File: src/rtl/au_inc_gray_reg.sv
// Registered Gray-code incrementer: z <= G(G^-1(a) + 1) one cycle after an accepted a.
// ARCH=1 builds the Gray->binary and carry logic as log-depth prefix trees; other values ripple.
module au_inc_gray_reg #(
    parameter int WIDTH = 8,
    parameter int ARCH  = 0
) (
    input  logic             clk,
    input  logic             rst_n,
    input  logic             in_valid,
    input  logic [WIDTH-1:0] a,
    output logic             out_valid,
    output logic [WIDTH-1:0] z
);
    localparam int STAGES = 1;
    localparam int LEVELS = (WIDTH > 1) ? $clog2(WIDTH) : 1;

    logic [WIDTH-1:0]  bin;
    logic [WIDTH-1:0]  nxt_bin;
    logic [WIDTH-1:0]  nxt_gray;
    logic [STAGES:0]   vld_pipe;

    generate
        if (ARCH == 1) begin : g_prefix
            // px: suffix XOR toward the LSB; pa: prefix AND toward the MSB.
            logic [LEVELS:0][WIDTH-1:0] px;
            logic [LEVELS:0][WIDTH-1:0] pa;
            logic [WIDTH-1:0]           carry;

            assign px[0] = a;
            for (genvar l = 0; l < LEVELS; l++) begin : g_xlvl
                localparam int D = 1 << l;
                for (genvar i = 0; i < WIDTH; i++) begin : g_xbit
                    if (i + D < WIDTH) begin : g_op
                        assign px[l+1][i] = px[l][i] ^ px[l][i+D];
                    end else begin : g_pass
                        assign px[l+1][i] = px[l][i];
                    end
                end
            end
            assign bin = px[LEVELS];

            assign pa[0] = bin;
            for (genvar l = 0; l < LEVELS; l++) begin : g_alvl
                localparam int D = 1 << l;
                for (genvar i = 0; i < WIDTH; i++) begin : g_abit
                    if (i >= D) begin : g_op
                        assign pa[l+1][i] = pa[l][i] & pa[l][i-D];
                    end else begin : g_pass
                        assign pa[l+1][i] = pa[l][i];
                    end
                end
            end

            // Bit i toggles when every lower binary bit is 1; bit 0 always toggles.
            assign carry[0] = 1'b1;
            for (genvar i = 1; i < WIDTH; i++) begin : g_carry
                assign carry[i] = pa[LEVELS][i-1];
            end
            assign nxt_bin = bin ^ carry;
        end else begin : g_ripple
            logic c;
            always_comb begin
                bin          = '0;
                nxt_bin      = '0;
                c            = 1'b1;
                bin[WIDTH-1] = a[WIDTH-1];
                for (int i = WIDTH - 2; i >= 0; i--) begin
                    bin[i] = bin[i+1] ^ a[i];
                end
                for (int i = 0; i < WIDTH; i++) begin
                    nxt_bin[i] = bin[i] ^ c;
                    c          = c & bin[i];
                end
            end
        end
    endgenerate

    assign nxt_gray    = nxt_bin ^ (nxt_bin >> 1);
    assign vld_pipe[0] = in_valid;

    always_ff @(posedge clk) begin
        if (!rst_n) begin
            vld_pipe[STAGES:1] <= '0;
            z                  <= '0;
        end else begin
            vld_pipe[STAGES:1] <= vld_pipe[STAGES-1:0];
            if (in_valid) begin
                z <= nxt_gray;
            end
        end
    end

    assign out_valid = vld_pipe[STAGES];

endmodule

File: config.mk
export PLATFORM = ihp-sg13g2
export DESIGN_NAME = au_inc_gray_reg
export DESIGN_NICKNAME = d
export VERILOG_FILES = /design/src/rtl/au_inc_gray_reg.sv
export SDC_FILE = /design/constraint.sdc
export NUM_CORES = 1
export LEC_CHECK = 0
export BUFFER_PORTS_ARGS = -buffer_cell sg13g2_buf_2
export CAP_MARGIN = 10
export CORE_AREA = 30 30 93 96
export CTS_BUF_LIST = sg13g2_buf_4 sg13g2_buf_8
export DETAILED_ROUTE_END_ITERATION = 8
export DIE_AREA = 0 0 123 126
export GPL_TIMING_DRIVEN = 0
export SYNTH_ARGS = -nofsm -noshare
export SYNTH_HDL_FRONTEND = slang
export SYNTH_SLANG_ARGS = --single-unit
File: constraint.sdc
create_clock -name clk -period 2 [get_ports clk]
set_input_delay 0.3 -clock clk [delete_from_list [all_inputs] [get_ports clk]]
set_output_delay 0.3 -clock clk [all_outputs]
set_load 0.01 [all_outputs]
**Word level (Yosys, flattened, before mapping)**

Index checks and enable logic that the tools add are counted.

- Latch bits: 0
- Bits of input ports: 11
- Word-level logic and storage cells: 24
- Memories: 0
- ROM bits: 0
- Flip-flop bits (word level): 9
- Output and inout bits: 9
- Bits in writable memories: 0

- Shift operators: 0
- Reductions and logical operators: 0
- Divide/modulo/power cells: 0
- Multiplexer cells: 0
- Add/subtract/negate cells: 0
- Bitwise gates (word level): 22
- Multipliers: 0
- Equal/unequal tests: 0
- Order comparisons: 0

Operator list:

| kind | number |
|---|---|
| $xor 1x1->1 | 14 |
| $xor 8x7->8 | 1 |
| $and 1x1->1 | 6 |
| $not 1->1 | 1 |

**Longest topological paths before layout**

Gate-level depths: netlist (run 1).

- Depth after elaboration: 15
- Depth in mapped cells: 5
- Depth with buffers taken out: 5

**Worst setup path before layout (run 1)**

No wires, ideal clock.

- Kind: in2reg
- Start: in a[6]
- End: reg z[0]
- Setup time: 0.129 ns
- Arrival time: 0.927 ns
- Buffers on the path: 0
- Data required time: 1.871 ns
- Stages: 5
- Path slack: 0.944 ns
- Cell sequence: xor2_1 xnor2_1 xnor2_1 xnor2_1 a21oi_1

- Longest elaborated chain between the ends: 9
- Elaborated cells between the ends (all ways): 10
- Classes of those cells: bitwise: 10

Ends and longest elaborated chain:

| what | line | RTL |
|---|---|---|
| start, declared | 10 | `input logic [WIDTH-1:0] a,` |
| $xor 1x1->1 * (6 in series) | 68 | `bin[i] = bin[i+1] ^ a[i];` |
| $xor 1x1->1 | 68 |  |
| $xor 1x1->1 / $not 1->1 (equally long branches) | - |  |
| $xor 8x7->8 * | 78 | `assign nxt_gray = nxt_bin ^ (nxt_bin >> 1);` |
| end signal, assigned | 88 | `z <= nxt_gray;` |
| end, declared | 12 | `output logic [WIDTH-1:0] z` |

Mark *: on every way between the ends. The rest lies on a longest branch, timed or not.
A chain may end at the register's enable or synchronous reset.

**Worst setup path after layout (run 1)**

Same ends and word-level chain as after synthesis.

==> reports/results.ini, run 1 <==
[hold_path]
min-delay-path-class=in -> reg

[die]
tapcell.inserted=0
die_y_um=126
initial_util=0.2389
die_w_um=123
boundaryPins=20
core_area_um2=4010
floorplan.rows=17
die_area_um2=15500

[drt]
routed-via-count=486
metal2_length_mm=1.302
routed-wl-metal4_um=31
metal3WireLength_um=857
drtAntennaViolNets=0
drt-wirelength-per-cell_um=24.08
drc_errors=0
totalWireLength_mm=2.191
drt-pass1-iter-count=4
routed_via_density=5.341
initialDrtViolationCount=36

[setup_path]
path_max_fanout=3
crit_path_capture_type=flop
critical_path_class=in -> reg
arrival_ns=1.12
worstPathRequired_ns=2.04
timing.critical_path.from_type=input port

[global_route]
globalRouteOverflowTotal=0
grt_antenna_before_repair=0
grt_first_pass_wirelength_mm=3.391
first_global_vias=514
track_usage=0.02068
grt_max_degree=9

[placed_design]
globalplace.congestion=0.4826
place_worst_setup_slack_ns=0.7464
dp_hpwl_mm=1.951
port_buffers=18

[timing]
setup_violations=0
max_slew_margin=0.9172
worst-slew-pin-transition_ns=0.2076
hold-worst-slack_ns=0.3082
min_period_ns=1.078
number_of_max_fanout_violations_in_the_final_report=0
pnr_worst_setup_slack_ns=0.9219
setup_total_negative_slack_ns=0
maxSlewViolCount=0
fmax_achieved_ghz=0.9276
grt_setup_unrepaired=no
fin_crit_sh=0.5390
hold_viol_final=0
worst_setup_skew_after_layout_ns=0

[layout]
fin_nets=103
syn_to_final_growth_pct=29.73
final_common_cell=sg13g2_buf_2
final_layout_size_suffix_gt1_frac=0.2527
layout_common_cells=sg13g2_buf_2, sg13g2_a21oi_1, sg13g2_dfrbpq_1, sg13g2_tiehi, sg13g2_o21ai_1
fillcell_total=289
final_core_utilization=0.3100
num_antenna_cells=0

[cts]
htreeDepth=1
cts_inserted_buffers=3
post_cts_setup_repair_bufs=0
worst_skew_pair.late_latency_ns=0.17
root_buffer_cell=sg13g2_buf_4
clockBufferDepth=2
cts.hold.buffers_added=0
cts_sinks=9
tritoncts=done
post_cts_resize_count=0
clock_slew_seen_by_the_registers_of_the_worst_setup_and_hold_paths_ns=0.04

[synth]
synth.cell_area_um2=958.0
synthTopCellsByArea=sg13g2_dfrbpq_1, sg13g2_xnor2_1, sg13g2_a21oi_1, sg13g2_o21ai_1, sg13g2_nand3b_1
synth-main-ff-cell=sg13g2_dfrbpq_1
synth_largest_area_cell=sg13g2_dfrbpq_1
netlist_instances=59
post_synth.cell_area_avg_um2=16.24
postSynthRegisterBits=9
yosys_top_cell_area_share=0.4602
synth_cell_type_count=19
synth_seq_area_share=0.4602
yosys_warnings=1

[power_and_ir_drop]
vdd.ir_drop.worst_v=0.0005626
power.leakage_nw=174.2
powerDensity_nw_per_um2=344.5

[status]
status=finished, final reports clean

[job]
max_cap_viol_count=0

where the power goes:
part	internal [mW]	switching (mW)
registers	0.259	0.00389
clock network	0.0564	0.0411
logic	0.0309	0.0368
layout make-up:
type                       count  area, µm²  area share
timing repair buffer          20      177.8      0.1431
inverter                       3      16.33     0.01314
clock inverter                 1      5.443    0.004380
tie                            9      65.32     0.05255
buffer                         2      14.52     0.01168
clock buffer                   3      43.55     0.03504
multi-input combinational     44      479.0      0.3854
sequential                     9      440.9      0.3547
sequential cells by signal, summed over array words and instances (netlist names):
name and flops:
z 8, out_valid 1
cells by family after synthesis:
kind of cell	count (synthesis)	synth area share
XOR/XNOR	8	0.1212
flip-flops	9	0.4602
buffers and inverters	5	0.03220
AND/OR/NAND/NOR	16	0.1667
multiplexers	2	0.03977
other	1	0.007576
AO/OA/AOI/OAI	18	0.1723
path summary, 6_finish.rpt:
check / startpoint / to / slack (ns) / depth (start not counted)
worst max-delay path: a[6] / z[0] / 0.92 / 6
worst min-delay path: rst_n / z[7] / 0.31 / 3
worst max register to register: z[3] / z[3] / 1.55 / 2
worst min register to register: z[2] / z[2] / 0.31 / 2
through the flow:
step,instances,cell area [µm²],total power [mW]
after floorplan,67,1016,0.3037
after global placement,85,1179,0.3312
after detailed placement,87,1194,0.3345
after CTS,91,1243,0.4331
after global routing,91,1243,0.4485
final,91,1243,0.4281
metal layers:
layer / part of all wire / vias to the layer above / track usage
Metal1: - / 269 / -
Metal2: 0.59 / 205 / 0.05886
Metal3: 0.39 / 12 / 0.02792
Metal4: 0.014 / 0 / 0
Metal5: 0 / - / 0
Yosys cell counts (2+ instances only):
| master | instances |
|---|---|
| sg13g2_nand2_1 | 2 |
| sg13g2_inv_1 | 3 |
| sg13g2_buf_1 | 2 |
| sg13g2_dfrbpq_1 | 9 |
| sg13g2_a21oi_1 | 9 |
| sg13g2_xnor2_1 | 6 |
| sg13g2_nand3b_1 | 3 |
| sg13g2_xor2_1 | 2 |
| sg13g2_nor2_1 | 3 |
| sg13g2_nand3_1 | 4 |
| sg13g2_o21ai_1 | 8 |
worst max-delay path, cell delays in order:
cell and delay, ns:
sg13g2_buf_2 0.07, sg13g2_xor2_1 0.20, sg13g2_xnor2_1 0.21, sg13g2_xnor2_1 0.16
sg13g2_xnor2_1 0.12, sg13g2_a21oi_1 0.07
Note: power is estimated with default switching activity, not from simulation.
==> run 2, diff against run 1 <==
--- a/config.mk
+++ b/config.mk
@@ -5,6 +5,7 @@
 export SDC_FILE = /design/constraint.sdc
 export NUM_CORES = 1
 export LEC_CHECK = 0
+export ABC_AREA = 1
 export BUFFER_PORTS_ARGS = -buffer_cell sg13g2_buf_2
 export CAP_MARGIN = 10
 export CORE_AREA = 30 30 93 96
==> constraint.sdc (replaced) <==
create_clock -name clk -period 0.9 [get_ports clk]
set_input_delay 0.135 -clock clk [delete_from_list [all_inputs] [get_ports clk]]
set_output_delay 0.135 -clock clk [all_outputs]
set_load 0.01 [all_outputs]
==> run 2 against run 1 <==
Net effect:
- the flow now finishes with violations (setup timing)
- hold slack got worse by 0.20 ns
- global-route usage rose by 0.55 points
- sequential cell count unchanged
- largest cell class unchanged
- highest routed layer unchanged
==> reports/results.ini, run 2 <==
[setup_path]
regToRegSetupSlack_ns=0.43  ; -1.12 ns
regToRegStartpoint=z[5]
timing.reg2reg.worst_path_depth=2  ; unchanged
crit_path_capture_type=flop
worstPathBufferInverterCount=5  ; +4
reg2reg_end=z[5]
critPathTopFamily=simple AND/OR/NAND/NOR gates
critical_path_class=in -> reg
path_max_fanout=3  ; unchanged
cpMostUsedCell=sg13g2_nand2_2
critPathMaxStageDelay_ns=0.13  ; -0.08 ns
critical-path-slowest-cell=sg13g2_xnor2_1
list_of_cells_traversed_by_the_critical_path=buf_16 -> nand2_2 -> nand2_2 -> xnor2_1 -> nand2_2 -> nand3_1 -> inv_1 -> nand4_1 -> buf_2 -> buf_1 -> buf_1 -> a21o_1 -> a21oi_2
arrival_ns=1.21  ; +0.09 ns
timing.critical_path.from_type=input port
worstPathRequired_ns=0.94  ; -1.10 ns

[hold_path]
worst_hold_startpoint=in_valid
min-delay-path-class=in -> reg
timing.hold.worst_endpoint=z[0]
hold-path-cell-count=2  ; -1

[cts]
root_buffer_cell=sg13g2_buf_4
tritoncts=done
clock_slew_seen_by_the_registers_of_the_worst_setup_and_hold_paths_ns=0.04  ; about the same
clockBufferDepth=2  ; unchanged
cts_sinks=9  ; unchanged
worst_skew_pair.late_latency_ns=0.16  ; about the same
cts_inserted_buffers=3  ; unchanged
cts.hold.buffers_added=0  ; unchanged
htreeDepth=1  ; unchanged

[die]
die_w_um=123  ; unchanged
tapcell.inserted=0  ; unchanged
boundaryPins=20  ; unchanged
die_area_um2=15500  ; unchanged
die_y_um=126  ; unchanged
floorplan.rows=17  ; unchanged
core_area_um2=4010  ; unchanged
initial_util=0.2638  ; +0.02489

[synth]
synth-main-ff-cell=sg13g2_dfrbpq_1
synth_seq_area_share=0.4168  ; -0.04342
yosys_top_cell_area_share=0.4168  ; -0.04342
synth.top_cells.by_count=sg13g2_nand2_1, sg13g2_inv_1, sg13g2_nand3_1
synth.cell_area_um2=1058  ; +10%
netlist_instances=81  ; +37%
synth_largest_area_cell=sg13g2_dfrbpq_1
synth_cell_type_count=16  ; -3
postSynthRegisterBits=9  ; unchanged
most_common_cell_in_the_synthesized_netlist=sg13g2_nand2_1
post_synth.cell_area_avg_um2=13.06  ; -20%
yosys_warnings=1  ; unchanged
synthTopCellsByArea=sg13g2_dfrbpq_1, sg13g2_nand2_1, sg13g2_nand3_1, sg13g2_a21oi_1, sg13g2_nand2_2

[global_route]
track_usage=0.02622  ; +0.005541
first_global_vias=751  ; +46%
grt_antenna_before_repair=0  ; unchanged
grt_max_degree=9  ; unchanged
grt_first_pass_wirelength_mm=4.478  ; +32%
globalRouteOverflowTotal=0  ; unchanged

[layout]
layout_common_cells=sg13g2_buf_1, sg13g2_buf_2, sg13g2_nand2_2, sg13g2_nand3_1, sg13g2_inv_1
final_common_cell=sg13g2_buf_1
fillcell_total=264  ; -8.7%
post_layout_nonfiller_instances=137  ; +51%
syn_to_final_growth_pct=56.43
fin_nets=149  ; +45%
num_antenna_cells=0  ; unchanged
final_layout_size_suffix_gt1_frac=0.3066  ; +0.05382
largest_reg_flops=8  ; unchanged
largest-register=z

[placed_design]
placed_cells_incl_taps=109  ; +25%
port_buffers=18  ; unchanged
globalplace.congestion=0.4728  ; -2.0%
dp_hpwl_mm=2.013  ; +3.2%

[timing]
number_of_max_fanout_violations_in_the_final_report=0  ; unchanged
hold_viol_final=0  ; unchanged
fmax_achieved_ghz=0.8554
maxSlewViolCount=0  ; unchanged
grt_setup_unrepaired=yes
worst_setup_skew_after_layout_ns=0  ; unchanged
worst-slew-pin-transition_ns=0.1762  ; -0.03147 ns
setup_violations=8  ; +8
min_period_ns=1.169
pnr_worst_setup_slack_ns=-0.2690  ; -1.191 ns
max_slew_margin=0.9297  ; +0.01255
hold-worst-slack_ns=0.1060  ; -0.2022 ns
fin_crit_sh=1.299

[drt]
drc_errors=0  ; unchanged
routed-via-count=694  ; +43%
routed_via_density=5.066  ; -5.1%
metal3WireLength_um=996  ; +16%
drtAntennaViolNets=0  ; unchanged
initialDrtViolationCount=50  ; +39%
routed-wl-metal4_um=53  ; +71%
metal2_length_mm=1.751  ; +34%
totalWireLength_mm=2.802  ; +28%
drt-wirelength-per-cell_um=20.45  ; -15%
drt-pass1-iter-count=4  ; unchanged

[job]
max_cap_viol_count=0  ; unchanged

[power_and_ir_drop]
vdd.ir_drop.worst_v=0.001411  ; +150%
powerDensity_nw_per_um2=604.4  ; +75%
power.leakage_nw=155.0  ; -11%

[status]
failing_checks=setup timing
status=finished, violations left

-- run 2: changes by cell type after synthesis, moves of 3 or more --
| cell | delta |
|---|---|
| sg13g2_nand4_1 | +3 |
| sg13g2_xnor2_1 | -4 |
| sg13g2_nand2_2 | +6 |
| sg13g2_nand3b_1 | -3 |
| sg13g2_nand2_1 | +12 |
| sg13g2_inv_1 | +8 |
| sg13g2_nand3_1 | +7 |
-- run 2: cell families (layout without fill, tap and decap cells) --
logic type,count (synthesis),in the layout,synth area share
flip-flops,9,9,0.4168
other,1,9,0.006861
AO/OA/AOI/OAI,18,18,0.1595
AND/OR/NAND/NOR,38,38,0.3173
buffers and inverters,13,61,0.07204
XOR/XNOR,2,2,0.02745
-- run 2: layout make-up --
cell class / count / area [µm²] / area share
timing repair buffer: 44 / 426.4 / 0.2577
clock buffer: 3 / 43.55 / 0.02632
sequential: 9 / 440.9 / 0.2664
multi-input combinational: 58 / 567.9 / 0.3432
buffer: 1 / 9.072 / 0.005482
clock inverter: 1 / 5.443 / 0.003289
inverter: 12 / 96.16 / 0.05811
tie: 9 / 65.32 / 0.03947
-- run 2: stage by stage --
| step | util | total power, mW | area [µm²] | setup slack [ns] | TNS (ns) |
|---|---|---|---|---|---|
| floorplan | - | 0.6711 | 1136 | -0.2292 | -1.051 |
| global placement | 0.3240 | 0.7266 | 1299 | -0.4779 | -2.587 |
| detailed placement | 0.3276 | 0.7328 | 1314 | -0.5355 | -2.968 |
| CTS | 0.4091 | 0.9990 | 1640 | -0.2112 | -1.193 |
| global route | 0.4127 | 1.054 | 1655 | -0.3951 | -2.526 |
| finish | 0.4127 | 1.000 | 1655 | -0.2690 | -1.601 |
-- run 2: per-layer routing --
metal   GRT usage  share of wire  up-vias
Metal5          0              0        -
Metal1          -              -      379
Metal3    0.03309           0.36       12
Metal2    0.07768           0.62      303
Metal4          0          0.019        0
-- run 2: power breakdown --
group	internal (mW)	switching (mW)
Clock	0.125	0.0878
Combinational	0.0981	0.112
Sequential	0.570	0.00733
Total	0.793	0.207
-- run 2: what timing repair did --
item                       4_1_cts  5_1_grt
setup endpoints to repair        7        8
gates resized for setup         12        4
setup buffers                   24        3
pin swaps                       11       17
-- run 2: worst max-delay path by stage --
stage,slack [ns],endpoint,cells after the start,start
after floorplan,-0.23,z[7],12,a[6]
after global placement,-0.48,z[7],13,a[6]
after detailed placement,-0.54,z[7],13,a[6]
after CTS,-0.21,z[7],14,a[7]
after global routing,-0.40,z[6],14,a[6]
final,-0.27,z[5],13,a[6]
